$ cat config.mk
export PLATFORM = asap7
export DESIGN_NAME = hilo_muldiv_writer_flat
export DESIGN_NICKNAME = d
export VERILOG_FILES = /design/src/rtl/mips_pkg.sv /design/src/rtl/hilo_muldiv_writer_if.sv /design/src/rtl/muldiv_iter_step.sv /design/src/rtl/hilo_muldiv_writer.sv /design/src/flat_wrapper.sv
export SDC_FILE = /design/constraint.sdc
export NUM_CORES = 1
export LEC_CHECK = 0
export ABC_AREA = 1
export CORE_MARGIN = 3
export CORE_UTILIZATION = 30
export CORNER = WC
export CTS_BUF_LIST = BUFx16f_ASAP7_75t_R
export CTS_CLUSTER_SIZE = 10
export DETAILED_ROUTE_END_ITERATION = 8
export DONT_BUFFER_PORTS = 1
export MAX_ROUTING_LAYER = M5
export PLACE_DENSITY = 0.51
export SYNTH_ARGS = -nofsm -noshare
export SYNTH_HDL_FRONTEND = slang
export SYNTH_SLANG_ARGS = --single-unit
$ cat constraint.sdc
# times in ps, capacitances in fF
create_clock -name clk -period 1944 [get_ports clk]
set_clock_uncertainty 15 [all_clocks]
set_input_delay 97.2 -clock clk [delete_from_list [all_inputs] [get_ports clk]]
set_output_delay 97.2 -clock clk [all_outputs]
set_load 2 [all_outputs]
$ cat src/rtl/mips_pkg.sv
// Shared MIPS datapath types for the HI/LO multiply/divide writer.
//   muldiv_op_t    : op encoding on the 3-bit op bus (6 and 7 are no-ops)
//   regwrite_t     : single_reg-style 2-bit write enable
//   muldiv_state_t : sequencer states
package mips_pkg;

   typedef enum logic [2:0] {
      MULT  = 3'd0,
      MULTU = 3'd1,
      DIV   = 3'd2,
      DIVU  = 3'd3,
      MTHI  = 3'd4,
      MTLO  = 3'd5
   } muldiv_op_t;

   typedef logic [1:0] regwrite_t;

   localparam regwrite_t REGWRITE_EN  = 2'b11;
   localparam regwrite_t REGWRITE_OFF = 2'b00;

   typedef enum logic [1:0] {
      IDLE,
      CALC,
      WRITE
   } muldiv_state_t;

endpackage

$ cat src/rtl/hilo_muldiv_writer_if.sv
// Issue/write-back bundle between the control unit / register file and the
// HI/LO multiply/divide writer.
//   master : control side, drives start/op/rs_data/rt_data, observes results
//   slave  : the muldiv unit, drives busy and the HI/LO write ports
interface hilo_muldiv_writer_if #(
   parameter int unsigned WIDTH = 32
);

   logic             start;
   logic [2:0]       op;
   logic [WIDTH-1:0] rs_data;
   logic [WIDTH-1:0] rt_data;
   logic             busy;
   logic [1:0]       hi_write;
   logic [1:0]       lo_write;
   logic [WIDTH-1:0] hi_data;
   logic [WIDTH-1:0] lo_data;

   modport master (
      output start, op, rs_data, rt_data,
      input  busy, hi_write, lo_write, hi_data, lo_data
   );

   modport slave (
      input  start, op, rs_data, rt_data,
      output busy, hi_write, lo_write, hi_data, lo_data
   );

endinterface

$ cat src/rtl/muldiv_iter_step.sv
// One combinational iteration of the multiply/divide datapath.
//   is_div  : 0 = radix-2 shift-add multiply step, 1 = restoring divide step
//   acc_in  : 2*WIDTH accumulator (mul: partial product | multiplier,
//             div: partial remainder | dividend/quotient)
//   operand : multiplicand magnitude or divisor magnitude
//   acc_out : accumulator after this iteration
module muldiv_iter_step #(
   parameter int unsigned WIDTH = 32
) (
   input  logic               is_div,
   input  logic [2*WIDTH-1:0] acc_in,
   input  logic [WIDTH-1:0]   operand,
   output logic [2*WIDTH-1:0] acc_out
);

   logic [WIDTH:0] sum;
   logic [WIDTH:0] rem_sh;
   logic [WIDTH:0] diff;

   always_comb begin
      // Multiply: add multiplicand into the high half when the current
      // multiplier bit is set, keep the carry, then shift right by one.
      sum    = {1'b0, acc_in[2*WIDTH-1:WIDTH]} + (acc_in[0] ? {1'b0, operand} : '0);
      // Divide: the partial remainder with the next dividend bit shifted in
      // is exactly acc_in[2W-1:W-1]; the trial subtract's borrow lands in
      // diff[WIDTH], and the whole accumulator shifts left by one.
      rem_sh = acc_in[2*WIDTH-1:WIDTH-1];
      diff   = rem_sh - {1'b0, operand};
      if (is_div) begin
         if (diff[WIDTH]) begin
            acc_out = {rem_sh[WIDTH-1:0], acc_in[WIDTH-2:0], 1'b0};
         end else begin
            acc_out = {diff[WIDTH-1:0], acc_in[WIDTH-2:0], 1'b1};
         end
      end else begin
         acc_out = {sum, acc_in[WIDTH-1:1]};
      end
   end

endmodule

$ cat src/rtl/hilo_muldiv_writer.sv
// Multi-cycle MULT/MULTU/DIV/DIVU/MTHI/MTLO unit driving the write side of
// the HI and LO registers.
//   clk, reset : clock, synchronous active-high reset
//   bus.start  : issue strobe, only honoured while idle
//   bus.op     : operation (see muldiv_op_t); 6/7 are ignored
//   bus.rs_data/rt_data : operands (rs is also the MTHI/MTLO source)
//   bus.busy   : high whenever an operation is in flight
//   bus.hi_write/lo_write : 2'b11 for the single WRITE cycle, else 2'b00
//   bus.hi_data/lo_data   : registered write data, held between writes
// CNT_W must satisfy 2**CNT_W > WIDTH.
module hilo_muldiv_writer
   import mips_pkg::*;
#(
   parameter int unsigned WIDTH = 32,
   parameter int unsigned CNT_W = 6
) (
   input logic                 clk,
   input logic                 reset,
   hilo_muldiv_writer_if.slave bus
);

   localparam logic [CNT_W-1:0] LAST_ITER = CNT_W'(WIDTH - 1);

   muldiv_state_t      state;
   muldiv_op_t         op_q;
   logic [CNT_W-1:0]   cnt;
   logic [2*WIDTH-1:0] acc;
   logic [2*WIDTH-1:0] acc_nxt;
   logic [WIDTH-1:0]   opnd;
   logic [WIDTH-1:0]   src;
   logic               neg_q;
   logic               rneg_q;
   logic               dz_q;
   logic               busy_q;
   regwrite_t          hi_we_q;
   regwrite_t          lo_we_q;
   logic [WIDTH-1:0]   hi_q;
   logic [WIDTH-1:0]   lo_q;

   logic               is_div;
   logic               issue_signed;
   logic [WIDTH-1:0]   a_mag;
   logic [WIDTH-1:0]   b_mag;
   logic [2*WIDTH-1:0] prod_fix;
   logic [WIDTH-1:0]   fix_hi;
   logic [WIDTH-1:0]   fix_lo;

   always_comb begin
      is_div       = (op_q == DIV) || (op_q == DIVU);
      issue_signed = (bus.op == MULT) || (bus.op == DIV);
      // Two's-complement magnitude; the most negative value maps to 2**(W-1).
      a_mag = (issue_signed && bus.rs_data[WIDTH-1]) ? -bus.rs_data : bus.rs_data;
      b_mag = (issue_signed && bus.rt_data[WIDTH-1]) ? -bus.rt_data : bus.rt_data;
   end

   // Multiplicand and divisor both occupy opnd, and both start with the
   // rs magnitude in the low half of acc, so issue is op-independent.
   muldiv_iter_step #(.WIDTH(WIDTH)) u_step (
      .is_div  (is_div),
      .acc_in  (acc),
      .operand (opnd),
      .acc_out (acc_nxt)
   );

   // Sign fix applied to the final iteration's result.
   always_comb begin
      prod_fix = neg_q ? -acc_nxt : acc_nxt;
      fix_hi   = prod_fix[2*WIDTH-1:WIDTH];
      fix_lo   = prod_fix[WIDTH-1:0];
      if (is_div) begin
         if (dz_q) begin
            fix_lo = '1;
            fix_hi = src;
         end else begin
            fix_lo = neg_q  ? -acc_nxt[WIDTH-1:0]       : acc_nxt[WIDTH-1:0];
            fix_hi = rneg_q ? -acc_nxt[2*WIDTH-1:WIDTH] : acc_nxt[2*WIDTH-1:WIDTH];
         end
      end
   end

   always_ff @(posedge clk) begin
      if (reset) begin
         state   <= IDLE;
         op_q    <= MULT;
         cnt     <= '0;
         acc     <= '0;
         opnd    <= '0;
         src     <= '0;
         neg_q   <= 1'b0;
         rneg_q  <= 1'b0;
         dz_q    <= 1'b0;
         busy_q  <= 1'b0;
         hi_we_q <= REGWRITE_OFF;
         lo_we_q <= REGWRITE_OFF;
         hi_q    <= '0;
         lo_q    <= '0;
      end else begin
         case (state)
            IDLE: begin
               if (bus.start) begin
                  case (bus.op)
                     MULT, MULTU, DIV, DIVU: begin
                        acc    <= {{WIDTH{1'b0}}, a_mag};
                        opnd   <= b_mag;
                        src    <= bus.rs_data;
                        op_q   <= muldiv_op_t'(bus.op);
                        neg_q  <= issue_signed & (bus.rs_data[WIDTH-1] ^ bus.rt_data[WIDTH-1]);
                        rneg_q <= issue_signed & bus.rs_data[WIDTH-1];
                        dz_q   <= (bus.rt_data == '0);
                        cnt    <= '0;
                        busy_q <= 1'b1;
                        state  <= CALC;
                     end
                     MTHI: begin
                        src     <= bus.rs_data;
                        op_q    <= MTHI;
                        hi_q    <= bus.rs_data;
                        hi_we_q <= REGWRITE_EN;
                        busy_q  <= 1'b1;
                        state   <= WRITE;
                     end
                     MTLO: begin
                        src     <= bus.rs_data;
                        op_q    <= MTLO;
                        lo_q    <= bus.rs_data;
                        lo_we_q <= REGWRITE_EN;
                        busy_q  <= 1'b1;
                        state   <= WRITE;
                     end
                     default: begin
                     end
                  endcase
               end
            end
            CALC: begin
               acc <= acc_nxt;
               cnt <= cnt + CNT_W'(1);
               if (cnt == LAST_ITER) begin
                  hi_q    <= fix_hi;
                  lo_q    <= fix_lo;
                  hi_we_q <= REGWRITE_EN;
                  lo_we_q <= REGWRITE_EN;
                  state   <= WRITE;
               end
            end
            WRITE: begin
               hi_we_q <= REGWRITE_OFF;
               lo_we_q <= REGWRITE_OFF;
               busy_q  <= 1'b0;
               state   <= IDLE;
            end
            default: begin
               hi_we_q <= REGWRITE_OFF;
               lo_we_q <= REGWRITE_OFF;
               busy_q  <= 1'b0;
               state   <= IDLE;
            end
         endcase
      end
   end

   assign bus.busy     = busy_q;
   assign bus.hi_write = hi_we_q;
   assign bus.lo_write = lo_we_q;
   assign bus.hi_data  = hi_q;
   assign bus.lo_data  = lo_q;

endmodule

$ cat src/flat_wrapper.sv
// flat-port wrapper written by rule: the top's interface ports become plain ports
module hilo_muldiv_writer_flat import mips_pkg::*;
#(
   parameter int unsigned WIDTH = 32,
   parameter int unsigned CNT_W = 6
)
  (clk, reset, bus_start, bus_op, bus_rs_data, bus_rt_data, bus_busy, bus_hi_write, bus_lo_write, bus_hi_data, bus_lo_data);
  hilo_muldiv_writer_if #(.WIDTH(WIDTH)) bus_i ();
  input logic clk;
  input logic reset;
  input wire logic [$bits(bus_i.start)-1:0] bus_start;
  input wire logic [$bits(bus_i.op)-1:0] bus_op;
  input wire logic [$bits(bus_i.rs_data)-1:0] bus_rs_data;
  input wire logic [$bits(bus_i.rt_data)-1:0] bus_rt_data;
  output wire logic [$bits(bus_i.busy)-1:0] bus_busy;
  output wire logic [$bits(bus_i.hi_write)-1:0] bus_hi_write;
  output wire logic [$bits(bus_i.lo_write)-1:0] bus_lo_write;
  output wire logic [$bits(bus_i.hi_data)-1:0] bus_hi_data;
  output wire logic [$bits(bus_i.lo_data)-1:0] bus_lo_data;
  assign bus_i.start = bus_start;
  assign bus_i.op = bus_op;
  assign bus_i.rs_data = bus_rs_data;
  assign bus_i.rt_data = bus_rt_data;
  assign bus_busy = bus_i.busy;
  assign bus_hi_write = bus_i.hi_write;
  assign bus_lo_write = bus_i.lo_write;
  assign bus_hi_data = bus_i.hi_data;
  assign bus_lo_data = bus_i.lo_data;
  hilo_muldiv_writer #(.WIDTH(WIDTH), .CNT_W(CNT_W)) u_core (.clk(clk), .reset(reset), .bus(bus_i));
endmodule
Yosys cells after proc, flatten, opt, wreduce, memory -nomap -nowiden
Index checks and enable logic that the tools add are counted.
{ "totals": {"out_inout_bits": 69, "word_cells": 105, "register_bits": 211, "input_bits": 70} }
{ "op_classes": {"n_reduce_logical": 22, "eq_ne": 16, "bitwise": 4, "muxes": 41, "addsub": 8} }
{ "ops": {"columns": ["cell", "n"], "rows": [
  ["$mux 32", 15],
  ["$mux 64", 5],
  ["$neg 32->32", 4],
  ["$pmux 32 s2", 2],
  ["$pmux 64 s2", 1],
  ["$neg 64->64", 1],
  ["$add 32x33->33", 1],
  ["$sub 33x32->33", 1],
  ["$logic_not 32->1", 1],
  ["$reduce_and 3->1", 8],
  ["$pmux 2 s2", 4],
  ["$mux 2", 7],
  ["$eq 3x2->1 const B", 4],
  ["$mux 6", 2],
  ["$pmux 6 s2", 1],
  ["$ne 2x2->1 const B", 5],
  ["$pmux 3 s3", 1],
  ["$reduce_and 4->1", 2],
  ["$add 6x1->6 const B", 1],
  ["$eq 3x3->1 const B", 2],
  ["$eq 6x5->1 const B", 1],
  ["$reduce_or 6->1", 1],
  ["$reduce_or 4->1", 1],
  ["$eq 3x1->1 const B", 1],
  ["15 further kinds", 19]
]} }

Depth between registers and ports, before layout
Gate-level depths: netlist of the first run.
{ "logic_depth": {"depth_word": 9, "depth_mapped": 26, "mapped_depth_nobuf": 25} }

Cells and area by module
A second synthesis of the first run with hierarchy kept.
{ "hier_totals": {"cells_unflattened": 3311, "hier_area_um2": 349.862} }
{ "modules_own_cells": {"columns": ["module", "instances", "cells_each", "seq_area_each_um2", "area_each_um2"], "rows": [
  ["hilo_muldiv_writer", 1, 2133, 60.653, 234.665],
  ["muldiv_iter_step", 1, 1178, 0.000, 115.197]
]} }

Worst setup path before layout of the first run
No wires, ideal clock.
{ "synth_path": {"path_type": "register to register", "startpoint": "register u_core.acc[31]", "endpoint": "register u_core.hi_q[28] (netlist: u_core.bus.hi_data[28])", "setup_ps": 30.0, "path_buffers": 1, "synth_period_minus_slack_ps": 886.3, "required_ps": 1899.0, "stages_incl_launch_ff": 23, "arrival_ps": 841.3, "setup_slack_ps": 1057.7, "path_cell_list": "DFFHQNx1 -> INVx1 -> NOR2x1 -> FAx1 -> OAI21x1 -> AOI21x1 -> NAND2x1 -> AOI21x1 -> OAI21x1 -> NAND3x1 -> NAND2x2 -> BUFx12f -> OA21x2 -> AOI21x1 -> NOR2x1 -> AND2x4 -> NAND2x1 -> NOR2x1 -> AOI21x1 -> XNOR2x2 -> AOI21x1 -> OAI21x1 -> AOI21x1"} }
{ "synth_between": {"elab_chain_cells": 9, "word_cells_on_any_way": 11, "classes_between": "3 x add/sub; 8 x mux"} }
{ "synth_rtl": {"columns": ["item", "line", "text"], "rows": [
  ["start, declared", "hilo_muldiv_writer.sv:27", "logic [2*WIDTH-1:0] acc;"],
  ["start signal, assigned", "hilo_muldiv_writer.sv:103", "acc <= {{WIDTH{1'b0}}, a_mag};"],
  ["start signal, assigned", "hilo_muldiv_writer.sv:136", "acc <= acc_nxt;"],
  ["$sub 33x32->33", "muldiv_iter_step.sv:28", "diff = rem_sh - {1'b0, operand};"],
  ["$mux 64", "muldiv_iter_step.sv:30", "if (diff[WIDTH]) begin"],
  ["$mux 64 *", "muldiv_iter_step.sv:29", "if (is_div) begin"],
  ["$neg 32->32", "hilo_muldiv_writer.sv:76", "fix_hi = rneg_q ? -acc_nxt[2*WIDTH-1:WIDTH] : acc_nxt[2*WIDTH-1:WIDTH];"],
  ["$mux 32", "hilo_muldiv_writer.sv:76", null],
  ["$mux 32", "hilo_muldiv_writer.sv:71", "if (dz_q) begin"],
  ["$mux 32 *", "hilo_muldiv_writer.sv:70", "if (is_div) begin"],
  ["$mux 32 *", "hilo_muldiv_writer.sv:138", "if (cnt == LAST_ITER) begin"],
  ["$pmux 32 s2 *", "hilo_muldiv_writer.sv:98", "case (state)"],
  ["end signal, assigned", "hilo_muldiv_writer.sv:117", "hi_q <= bus.rs_data;"],
  ["end signal, assigned", "hilo_muldiv_writer.sv:139", "hi_q <= fix_hi;"],
  ["end, declared", "hilo_muldiv_writer.sv:37", "logic [WIDTH-1:0] hi_q;"]
]} }
Every way passes the cells marked *; elsewhere a longest branch is shown, timed or not. The select of a mux whose other input is x is not followed.
A chain may end at the register's enable or synchronous reset.

Final worst setup path of the first run
{ "layout_path": {"startpoint": "register u_core.acc[31]", "endpoint": "register u_core.hi_q[31] (netlist: u_core.bus.hi_data[31])"} }
Same word-level chain as after synthesis.

==> out/metrics.yaml, run 1 <==
status:
  status: "completed"
placed_design:
  gp_congestion: 0.6906
  place_area_sq_um: 329.1
  io_buffers: 0
  hpwl_um: 8553
clock_network:
  clkTransAtPathRegs_ps: 17
  cts_root_buf: "BUFx16f"
  clockBufferDepth: 3
  postCtsSetupBuffers: 0
  h-tree-depth: 1
  clock-sinks: 208
  cts_buffers: 24
  postCtsHoldBufs: 46
  cts_tree: "done"
  clk_latency_ps: 108
pwr:
  p_total_uw: 427.7
  ir_worst_vdd_mv: 0.6505
  powerDensity_nw_per_um2: 1255
  p_leak_nw: 4260
worst_setup_path:
  rr_worst_depth: 24
  criticalPathCategory: "register to register"
  worstSetupStartpointType: "register"
  r2r_setup_slack_ps: 822
  crit_family: "simple AND/OR/NAND/NOR gates"
  arrival_ps: 1189
  cp_data_required_time_ps: 2010
  rr_startpoint: "u_core.acc[31]$_SDFFE_PP0P_"
  critical_path_buf_inv_count: 3
  cp-end-kind: "register"
  crit_chain: "INVx1 > NOR2x1 > FAx1 > INVx1 > AOI21x1 > OAI21x1 > NOR2x1 > OAI21x1 > AOI21x1 > OAI21x1 > NAND2x2 > BUFx2 > NOR2x1 > OAI21x1 > NOR2x1 > NAND2x1 > NOR2x1 > NAND2x1 > OAI21x1 > NAND2x2 > OAI21x1 > NOR2x1 > OAI21x1 > AOI21x1"
  slowest_delay_ps: 139
  cp_slowest_cell: "BUFx2"
  cp_max_fo: 32
  critical_path.most_common_cell: "OAI21x1"
  r2r-end: "u_core.bus.hi_data[31]$_SDFFE_PP0P_"
logic_synthesis:
  async_reset_ff_share_pct: 0
  synth.top_cell.area_share_pct: 18.09
  synth.area.top_cells: "DFFHQNx1 18%, NOR2x1 8.8%, NAND2x1 8.6%, AOI21x1 8.5%, AO21x1 7.6%"
  synthCells: 3153
  syn_nets: 3225
  ys_types: 45
  synth.most_common_cell: "INVx1"
  yosysTopAreaCell: "DFFHQNx1"
  yosysSeqAreaShare_pct: 18.09
  synth_warnings: 1
  syn_area_sq_um: 335.2
  yosys-top-cells-count: "457 x INVx1, 336 x NOR2x1, 329 x NAND2x1, 292 x AO21x1, 243 x AOI21x1"
  ys_ff_latch: 208
  synthFlopType: "DFFHQNx1"
  syn_avg_cell_area_sq_um: 0.1063
finish:
  final_area_sq_um: 340.9
  antenna_cells: 0
  fillers: 5437
  multi_input_area_sq_um: 236.2
  layout-drive-gt1-share_pct: 23.44
  fin_nets: 3103
  area.growth.synth_to_final_pct: 1.696
  seqCellArea_sq_um: 60.73
global_route:
  globalRouteTotalUtil_pct: 10.74
  grt_pass1_vias: 22490
  grt_first_pass_wirelength_um: 15620
  grt.overflow.total: 0
  grt_start_max_net_pins: 85
routing:
  dr.pass1.iters: 4
  drt-m2-wl_um: 4481
  totalWireLength_um: 11220
  viasPerCell: 7.928
  drtAntennaViolNets: 0
  dr_wl_m4_um: 1051
  num_vias: 26510
  wl_per_cell_um: 3.354
  wl_m3_um: 5454
  drtIter0Drc: 567
  drc: 0
floorplanning:
  core.rowCount: 122
  fp.coreArea_sq_um: 1099
  die_w_um: 39.43
  initial_core_util_pct: 30.50
  pin_count: 139
  dieArea_sq_um: 1555
  dieHeight_um: 39.43
sta:
  setup_violations: 0
  maxSlewViolCount: 0
  tns_ps: 0
  rsz0062_at_grt: "false"
  hold_viol: 0
  tightest_slew_ps: 316.7
  slew_headroom_pct: 1.023
  timing.final.crit_period_ps: 1122
  max_clock_freq_mhz: 891.1
  period_share_pct: 57.73
  hold_slack_ps: 9.243
hold_path:
  worstHoldStart: "reset"
  worstHoldPathCells: 2
  hp-class: "input port to register"
  hold_path_end: "u_core.op_q[2]$_SDFFE_PP0P_"
run:
  cap_viol_max_count: 0
-- power by group --
| part | total [mW] | switching, mW | internal, mW |
|---|---|---|---|
| Sequential | 0.126 | 0.00871 | 0.117 |
| Combinational | 0.188 | 0.111 | 0.0734 |
| Clock | 0.114 | 0.0449 | 0.0690 |
-- sequential cells by signal, summed over array words and instances (netlist names) --
signal	cells
u_core.acc	64
u_core.state	2
u_core.opnd	32
u_core.bus.lo_data	32
u_core.bus.lo_write	1
u_core.op_q	2
u_core.bus.hi_data	32
u_core.bus.busy	1
u_core.dz_q	1
u_core.bus.hi_write	1
u_core.src	32
u_core.neg_q	1
u_core.rneg_q	1
u_core.cnt	6
-- worst max-delay path by stage --
stage / start / endpoint / slack (ps) / cells past startpoint
after floorplan: u_core.acc[31]$_SDFFE_PP0P_ / u_core.bus.hi_data[28]$_SDFFE_PP0P_ / 1058 / 22
after global placement: u_core.acc[31]$_SDFFE_PP0P_ / u_core.bus.hi_data[31]$_SDFFE_PP0P_ / 837 / 24
after detailed placement: u_core.acc[31]$_SDFFE_PP0P_ / u_core.bus.hi_data[31]$_SDFFE_PP0P_ / 826 / 24
after CTS: u_core.acc[31]$_SDFFE_PP0P_ / u_core.bus.hi_data[31]$_SDFFE_PP0P_ / 824 / 24
after global routing: u_core.acc[31]$_SDFFE_PP0P_ / u_core.bus.hi_data[31]$_SDFFE_PP0P_ / 760 / 24
final: u_core.acc[31]$_SDFFE_PP0P_ / u_core.bus.hi_data[31]$_SDFFE_PP0P_ / 822 / 24
-- stage by stage --
step | setup WS (ps) | cells | util, %
finish | 821.8 | 3344 | 31.01
global placement | 837.1 | 3265 | 29.94
detailed placement | 825.9 | 3265 | 29.94
global route | 760.2 | 3344 | 31.01
CTS | 823.7 | 3344 | 31.01
floorplan | 1058 | 3153 | -
-- cells in the final DEF (no fill, tap or decap), types with 5 or more instances in the layout --
master    instances
AND2x2          139
AND3x1           76
AND4x1           18
AO21x1          292
AO221x1           5
AO32x1           20
AOI211x1          9
AOI21x1         243
AOI221x1         21
BUFx16f          25
BUFx2            65
BUFx5             5
DFFHQNx1        204
INVx1           457
INVx2            12
MAJx2             8
NAND2x1         329
NAND2x2          21
NAND3x1          16
NOR2x1          336
NOR2x2           13
NOR3x1           12
OA211x2          79
OA21x2          167
OAI21x1         194
OR2x2            17
OR3x1            59
OR4x1            21
XNOR2x1           8
XNOR2x2          41
XOR2x2           99
-- worst register-to-register path: stages, from the launching register on --
cell	delay, ps
DFFHQNx1	102
INVx1	29
NOR2x1	33
FAx1	59
INVx1	37
AOI21x1	34
OAI21x1	22
NOR2x1	21
OAI21x1	19
AOI21x1	27
OAI21x1	24
NAND2x2	71
BUFx2	141
NOR2x1	77
OAI21x1	70
NOR2x1	61
NAND2x1	34
NOR2x1	30
NAND2x1	31
OAI21x1	35
NAND2x2	34
OAI21x1	20
NOR2x1	29
OAI21x1	19
AOI21x1	24
-- area by class of cell --
class	instances	share of cell area, %
inverters	467	6.103
flip-flops and latches	208	17.81
well taps	306	2.617
repair buffers	74	1.732
clock inverters	8	0.1026
multi-input cells	2256	69.28
clock buffers	25	2.352
-- routing by layer --
metal  part of all wire, %  GRT usage (%)
M6                       0              -
M5                     2.1          1.149
M2                      40          18.90
M7                       0              -
M4                     9.4          2.602
M3                      49          17.14
-- kinds of logic (layout without fill, tap and decap cells) --
family,count (synthesis),after routing,share of synthesized area (%)
AOI/OAI and AO/OA,1034,1034,33.49
xor gates and xnor gates,148,148,7.115
adders and majority gates,10,10,0.4349
buffers and inverters,689,574,11.45
DFF,208,208,18.09
and+or+nand+nor,1064,1064,29.41
Power figures use the tool's default switching activity.
==> run 2, diff against run 1 <==
==> constraint.sdc (replaced) <==
# times in ps, capacitances in fF
create_clock -name clk -period 1063 [get_ports clk]
set_clock_uncertainty 15 [all_clocks]
set_input_delay 53.15 -clock clk [delete_from_list [all_inputs] [get_ports clk]]
set_output_delay 53.15 -clock clk [all_outputs]
set_load 2 [all_outputs]
==> run 2 against run 1 <==
Fmax is 11% higher. Sequential power up 81%. First-iteration DRC count decreased by 18%. Worst hold slack got worse by 1.4 ps.
==> out/metrics.yaml, run 2 (same netlist as run 1, synthesis figures left out) <==
status:
  status: "completed"  # unchanged
finish:
  layout_common_cells: "467 x INVx1, 336 x NOR2x1, 329 x NAND2x1, 292 x AO21x1, 243 x AOI21x1"  # was 457 x INVx1, 336 x NOR2x1, 329 x NAND2x1, 292 x AO21x1, 243 x AOI21x1
  antenna_cells: 0  # unchanged
  largest_reg_flops: 64  # unchanged
  final_area_sq_um: 351.5  # was 340.9 sq um
  area.growth.synth_to_final_pct: 4.836  # was 1.696%
  regMostFlops: "u_core.acc"  # unchanged
  final_common_cell: "INVx1"  # unchanged
  multi_input_area_sq_um: 236.2  # unchanged
  fillers: 5577  # was 5437
  seqCellArea_sq_um: 60.73  # unchanged
  fin_nets: 3238  # was 3103
  layout-drive-gt1-share_pct: 26.63  # was 23.44%
global_route:
  grt_pass1_vias: 23620  # was 22490
  grt_start_max_net_pins: 72  # was 85
  grt.overflow.total: 0  # unchanged
  grt_first_pass_wirelength_um: 15970  # was 15620 um
  globalRouteTotalUtil_pct: 10.96  # was 10.74%
routing:
  drc: 0  # unchanged
  num_vias: 27390  # was 26510
  wl_m3_um: 5537  # was 5454 um
  drt-m2-wl_um: 4478  # was 4481 um
  drtAntennaViolNets: 0  # unchanged
  drtIter0Drc: 467  # was 567
  totalWireLength_um: 11420  # was 11220 um
  dr_wl_m4_um: 1136  # was 1051 um
  viasPerCell: 7.847  # was 7.928
  dr.pass1.iters: 4  # unchanged
  dr.max_layer_used: "M5"  # unchanged
  wl_per_cell_um: 3.273  # was 3.354 um
sta:
  hold_slack_ps: 7.862  # was 9.243 ps
  hold_viol: 0  # unchanged
  maxSlewViolCount: 0  # unchanged
  max_clock_freq_mhz: 988.4  # was 891.1 MHz
  setup_violations: 0  # unchanged
  timing.final.crit_period_ps: 1012  # was 1122 ps
  period_share_pct: 95.18  # was 57.73%
  rsz0062_at_grt: "false"  # unchanged
  slew_headroom_pct: 10.48  # was 1.023%
  tns_ps: 0  # unchanged
  tightest_slew_ps: 286.5  # was 316.7 ps
worst_setup_path:
  criticalPathCategory: "register to register"  # unchanged
  worstSetupStartpointType: "register"  # unchanged
  cp-end-kind: "register"  # unchanged
  cp_max_fo: 10  # was 32
  cp_data_required_time_ps: 1128  # was 2010 ps
  arrival_ps: 1077  # was 1189 ps
clock_network:
  h-tree-depth: 1  # unchanged
  cts_root_buf: "BUFx16f"  # unchanged
  postCtsSetupBuffers: 0  # unchanged
  clockBufferDepth: 3  # unchanged
  clock-sinks: 208  # unchanged
  cts_buffers: 24  # unchanged
  cts_tree: "done"  # unchanged
  clk_latency_ps: 111  # was 108 ps
  postCtsHoldBufs: 136  # was 46
  clkTransAtPathRegs_ps: 18  # was 17 ps
pwr:
  ir_worst_vdd_mv: 1.207  # was 0.6505 mV
  p_leak_nw: 4443  # was 4260 nW
  powerDensity_nw_per_um2: 2265  # was 1255 nW/um^2
run:
  cap_viol_max_count: 0  # unchanged
floorplanning:
  dieHeight_um: 39.43  # unchanged
  pin_count: 139  # unchanged
  die_w_um: 39.43  # unchanged
  dieArea_sq_um: 1555  # unchanged
  initial_core_util_pct: 30.50  # unchanged
  fp.coreArea_sq_um: 1099  # unchanged
  core.rowCount: 122  # unchanged
placed_design:
  hpwl_um: 8720  # was 8553 um
  io_buffers: 0  # unchanged
  gp_congestion: 0.6952  # was 0.6906
  place_area_sq_um: 332.6  # was 329.1 sq um
hold_path:
  hp-class: "input port to register"  # unchanged
[run 2: metal layers]
layer  GRT usage (%)  vias to the layer above
M1                 -                    10270
M2             19.06                    15500
M3             17.37                     1425
M4             2.981                      190
M5             1.272                        0
M6                 -                        0
M7                 -                        -
[run 2: cell type report]
| type | count | area share [%] |
|---|---|---|
| clock buffer | 25 | 2.282 |
| clock inverter | 19 | 0.2406 |
| inverter | 467 | 5.920 |
| multi-input combinational | 2256 | 67.21 |
| sequential | 208 | 17.28 |
| tap | 306 | 2.539 |
| timing repair buffer | 209 | 4.534 |
[run 2: where the power goes]
part / total, mW / switching (mW) / internal, mW
registers: 0.228 / 0.0139 / 0.213
clock network: 0.214 / 0.0862 / 0.128
logic: 0.354 / 0.209 / 0.141
[run 2: critical path, stage by stage, from the launching register on]
cell      delay (ps)
DFFHQNx2          94
INVx1             87
BUFx2             82
AND3x1            51
NOR2x1            39
NAND2x1           51
INVx1             24
NAND2x1           40
NOR2x1            48
AND2x2            46
OAI21x1           14
AOI21x1           24
OAI21x1           34
OAI21x1           46
INVx1             44
NAND3x2           30
NOR2x1            32
AND2x2            39
OAI21x1           19
OR2x2             46
AOI21x1           19
OAI21x1           19
AOI21x1           24
[run 2: per-stage QoR]
step	utilization (%)	power (mW)	cells	worst slack (ps)
after detailed placement	30.25	0.5723	3310	71.29
after floorplan	-	0.5301	3153	176.7
after global placement	30.25	0.5729	3310	65.94
after global routing	31.97	0.8212	3490	11.73
after CTS	31.97	0.7966	3490	63.75
final	31.97	0.7961	3490	51.25
[run 2: final timing paths]
kind | from | endpoint | slack, ps | depth (start not counted)
min reg2reg | u_core.bus.lo_data[20]$_SDFFE_PP0P_ | u_core.bus.lo_data[20]$_SDFFE_PP0P_ | 72 | 1
max | u_core.acc[0]$_SDFFE_PP0P_ | u_core.bus.hi_data[29]$_SDFFE_PP0P_ | 51 | 22
max reg2reg | u_core.acc[0]$_SDFFE_PP0P_ | u_core.bus.hi_data[29]$_SDFFE_PP0P_ | 51 | 22
min | bus_rt_data[19] | u_core.opnd[19]$_SDFFE_PP0P_ | 8 | 3
==> run 3, diff against run 2 <==
--- a/config.mk
+++ b/config.mk
@@ -15,6 +15,7 @@
 export DONT_BUFFER_PORTS = 1
 export MAX_ROUTING_LAYER = M5
 export PLACE_DENSITY = 0.51
+export RECOVER_POWER = 100
 export SYNTH_ARGS = -nofsm -noshare
 export SYNTH_HDL_FRONTEND = slang
 export SYNTH_SLANG_ARGS = --single-unit
==> run 3 against run 2 <==
The flow now finishes with violations (slew limit). Routed wire length hardly changed. Total power hardly changed. First-iteration DRC count up 4.3%. Via count increased by 0.22%. Largest power group unchanged.
==> out/metrics.yaml, run 3 (same netlist as run 1, synthesis figures left out) <==
worst_setup_path:
  slowest_delay_ps: 94  # about the same
  critical_path.most_common_cell: "OAI21x1"  # unchanged
  cp-end-kind: "register"  # unchanged
  cp_slowest_cell: "DFFHQNx2"  # unchanged
  critical_path_buf_inv_count: 4  # unchanged
  crit_chain: "INVx1 > BUFx2 > AND3x1 > NOR2x1 > NAND2x1 > INVx1 > NAND2x1 > NOR2x1 > AND2x2 > OAI21x1 > AOI21x1 > OAI21x1 > OAI21x1 > INVx1 > NAND3x2 > NOR2x1 > AND2x2 > OAI21x1 > OR2x2 > AOI21x1 > OAI21x1 > AOI21x1"  # unchanged
  cp_data_required_time_ps: 1128  # about the same
  crit_family: "simple AND/OR/NAND/NOR gates"  # unchanged
  arrival_ps: 1079  # was 1077 ps
  worstSetupStartpointType: "register"  # unchanged
  cp_max_fo: 10  # unchanged
  criticalPathCategory: "register to register"  # unchanged
finish:
  regMostFlops: "u_core.acc"  # unchanged
  area.growth.synth_to_final_pct: 4.741  # was 4.836%
  fin_nets: 3238  # unchanged
  antenna_cells: 0  # unchanged
  final_area_sq_um: 351.1  # was 351.5 sq um
  layout_common_cells: "470 x INVx1, 338 x NOR2x1, 330 x NAND2x1, 292 x AO21x1, 243 x AOI21x1"  # was 467 x INVx1, 336 x NOR2x1, 329 x NAND2x1, 292 x AO21x1, 243 x AOI21x1
  layout-drive-gt1-share_pct: 26.44  # was 26.63%
  utilization_pct: 31.94  # was 31.97%
  largest_reg_flops: 64  # unchanged
  final_common_cell: "INVx1"  # unchanged
pwr:
  ir_worst_vdd_mv: 1.206  # was 1.207 mV
  p_leak_nw: 4436  # was 4443 nW
  swShare_pct: 38.80  # was 38.89%
  p_sw_uw: 309.1  # was 309.6 uW
  seqPwrFrac_pct: 28.6  # about the same
  combPwrFrac_pct: 44.5  # about the same
  power_frac_clock_pct: 26.9  # about the same
  intPower_uw: 483.2  # was 482.1 uW
  p_total_uw: 796.7  # was 796.1 uW
  powerDensity_nw_per_um2: 2269  # was 2265 nW/um^2
sta:
  maxSlewViolCount: 159  # was 0
  tightest_slew_ps: 584.7  # was 286.5 ps
  tns_ps: 0  # unchanged
  period_share_pct: 95.41  # was 95.18%
  rsz0062_at_grt: "false"  # unchanged
  slew_headroom_pct: -82.71  # was 10.48%
  worst_slack_ps: 48.76  # was 51.25 ps
  timing.final.crit_period_ps: 1014  # was 1012 ps
  hold_viol: 0  # unchanged
  max_clock_freq_mhz: 986.0  # was 988.4 MHz
  setup_violations: 0  # unchanged
routing:
  dr.pass1.iters: 4  # unchanged
  num_vias: 27450  # was 27390
  totalWireLength_um: 11430  # was 11420 um
  drc: 0  # unchanged
  viasPerCell: 7.864  # was 7.847
  drtAntennaViolNets: 0  # unchanged
  wl_per_cell_um: 3.274  # was 3.273 um
  drtIter0Drc: 487  # was 467
global_route:
  grt_pass1_vias: 23620  # unchanged
  grt_start_max_net_pins: 72  # unchanged
  grt.overflow.total: 0  # unchanged
  globalRouteTotalUtil_pct: 10.96  # unchanged
  grt_first_pass_wirelength_um: 15970  # unchanged
floorplanning:
  core.rowCount: 122  # unchanged
  fp.coreArea_sq_um: 1099  # unchanged
  dieArea_sq_um: 1555  # unchanged
  dieHeight_um: 39.43  # unchanged
  initial_core_util_pct: 30.50  # unchanged
  pin_count: 139  # unchanged
  die_w_um: 39.43  # unchanged
clock_network:
  clk_latency_ps: 110  # was 111 ps
  cts_root_buf: "BUFx16f"  # unchanged
  clkTransAtPathRegs_ps: 18  # about the same
  postCtsSetupBuffers: 0  # unchanged
  postCtsHoldBufs: 136  # unchanged
  h-tree-depth: 1  # unchanged
  cts_buffers: 24  # unchanged
  clock-sinks: 208  # unchanged
  clockBufferDepth: 3  # unchanged
  cts_tree: "done"  # unchanged
placed_design:
  hpwl_um: 8720  # unchanged
  io_buffers: 0  # unchanged
  place_area_sq_um: 332.6  # unchanged
  gp_congestion: 0.6952  # unchanged
  pre_cts_ws_ps: 71.29  # unchanged
status:
  status: "complete, but fails checks"  # was completed
  failed_checks: "slew limit"
run:
  cap_viol_max_count: 0  # unchanged
hold_path:
  hp-class: "input port to register"  # unchanged
## run 3: cell count changes in the layout (fill, tap and decap cells not counted)
cell and delta:
NAND2x2 -1, INVx3 -1, BUFx2 +2, BUFx5 -2, NAND2x1 +1, NOR2x1 +2
INVx2 -2, INVx1 +3, NOR2x2 -2
## run 3: power groups by stage
| stage | clock [mW] | combinational (mW) | sequential (mW) |
|---|---|---|---|
| after floorplan | 0 | 0.301 | 0.229 |
| after global placement | 0 | 0.340 | 0.232 |
| after detailed placement | 0 | 0.340 | 0.232 |
| after CTS | 0.215 | 0.353 | 0.228 |
| after global routing | 0.222 | 0.371 | 0.229 |
| final | 0.214 | 0.355 | 0.228 |
## run 3: cell type report
cell class / instances / area [sq um]
Fill cell: 5580 / 748.1
Multi-Input combinational cell: 2256 / 236.0
Sequential cell: 208 / 60.73
Inverter: 467 / 20.75
Timing Repair Buffer: 209 / 15.85
Tap cell: 306 / 8.923
Clock buffer: 25 / 8.019
Clock inverter: 19 / 0.8456
## run 3: path summary, 6_finish.rpt
path                                                     startpoint                             endpoint  slack [ps]  depth (start not counted)
worst min-delay path                                bus_rt_data[19]         u_core.opnd[19]$_SDFFE_PP0P_           8                          3
worst max-delay path                     u_core.acc[0]$_SDFFE_PP0P_  u_core.bus.hi_data[29]$_SDFFE_PP0P_          49                         22
worst max register to register           u_core.acc[0]$_SDFFE_PP0P_  u_core.bus.hi_data[29]$_SDFFE_PP0P_          49                         22
worst min register to register  u_core.bus.lo_data[20]$_SDFFE_PP0P_  u_core.bus.lo_data[20]$_SDFFE_PP0P_          72                          1
## run 3: through the flow
| stage | cells | hold WS (ps) |
|---|---|---|
| after floorplan | 3153 | 55.46 |
| after global placement | 3310 | 59.95 |
| after detailed placement | 3310 | 59.96 |
| after CTS | 3490 | 0.1839 |
| after global routing | 3490 | 3.692 |
| final | 3490 | 8.082 |
## run 3: metal layers
layer	global-route usage [%]	up-vias	wire (um)
M1	-	10270	-
M2	19.06	15530	4486
M3	17.37	1459	5533
M4	2.981	190	1136
M5	1.272	0	270
M6	-	0	0
M7	-	-	0
## run 3: worst min-delay path, delay by kind of cell
family,cells,cell delay [ps]
buffers and inverters,1,25
xor gates and xnor gates,1,39
AOI/OAI and AO/OA,1,35
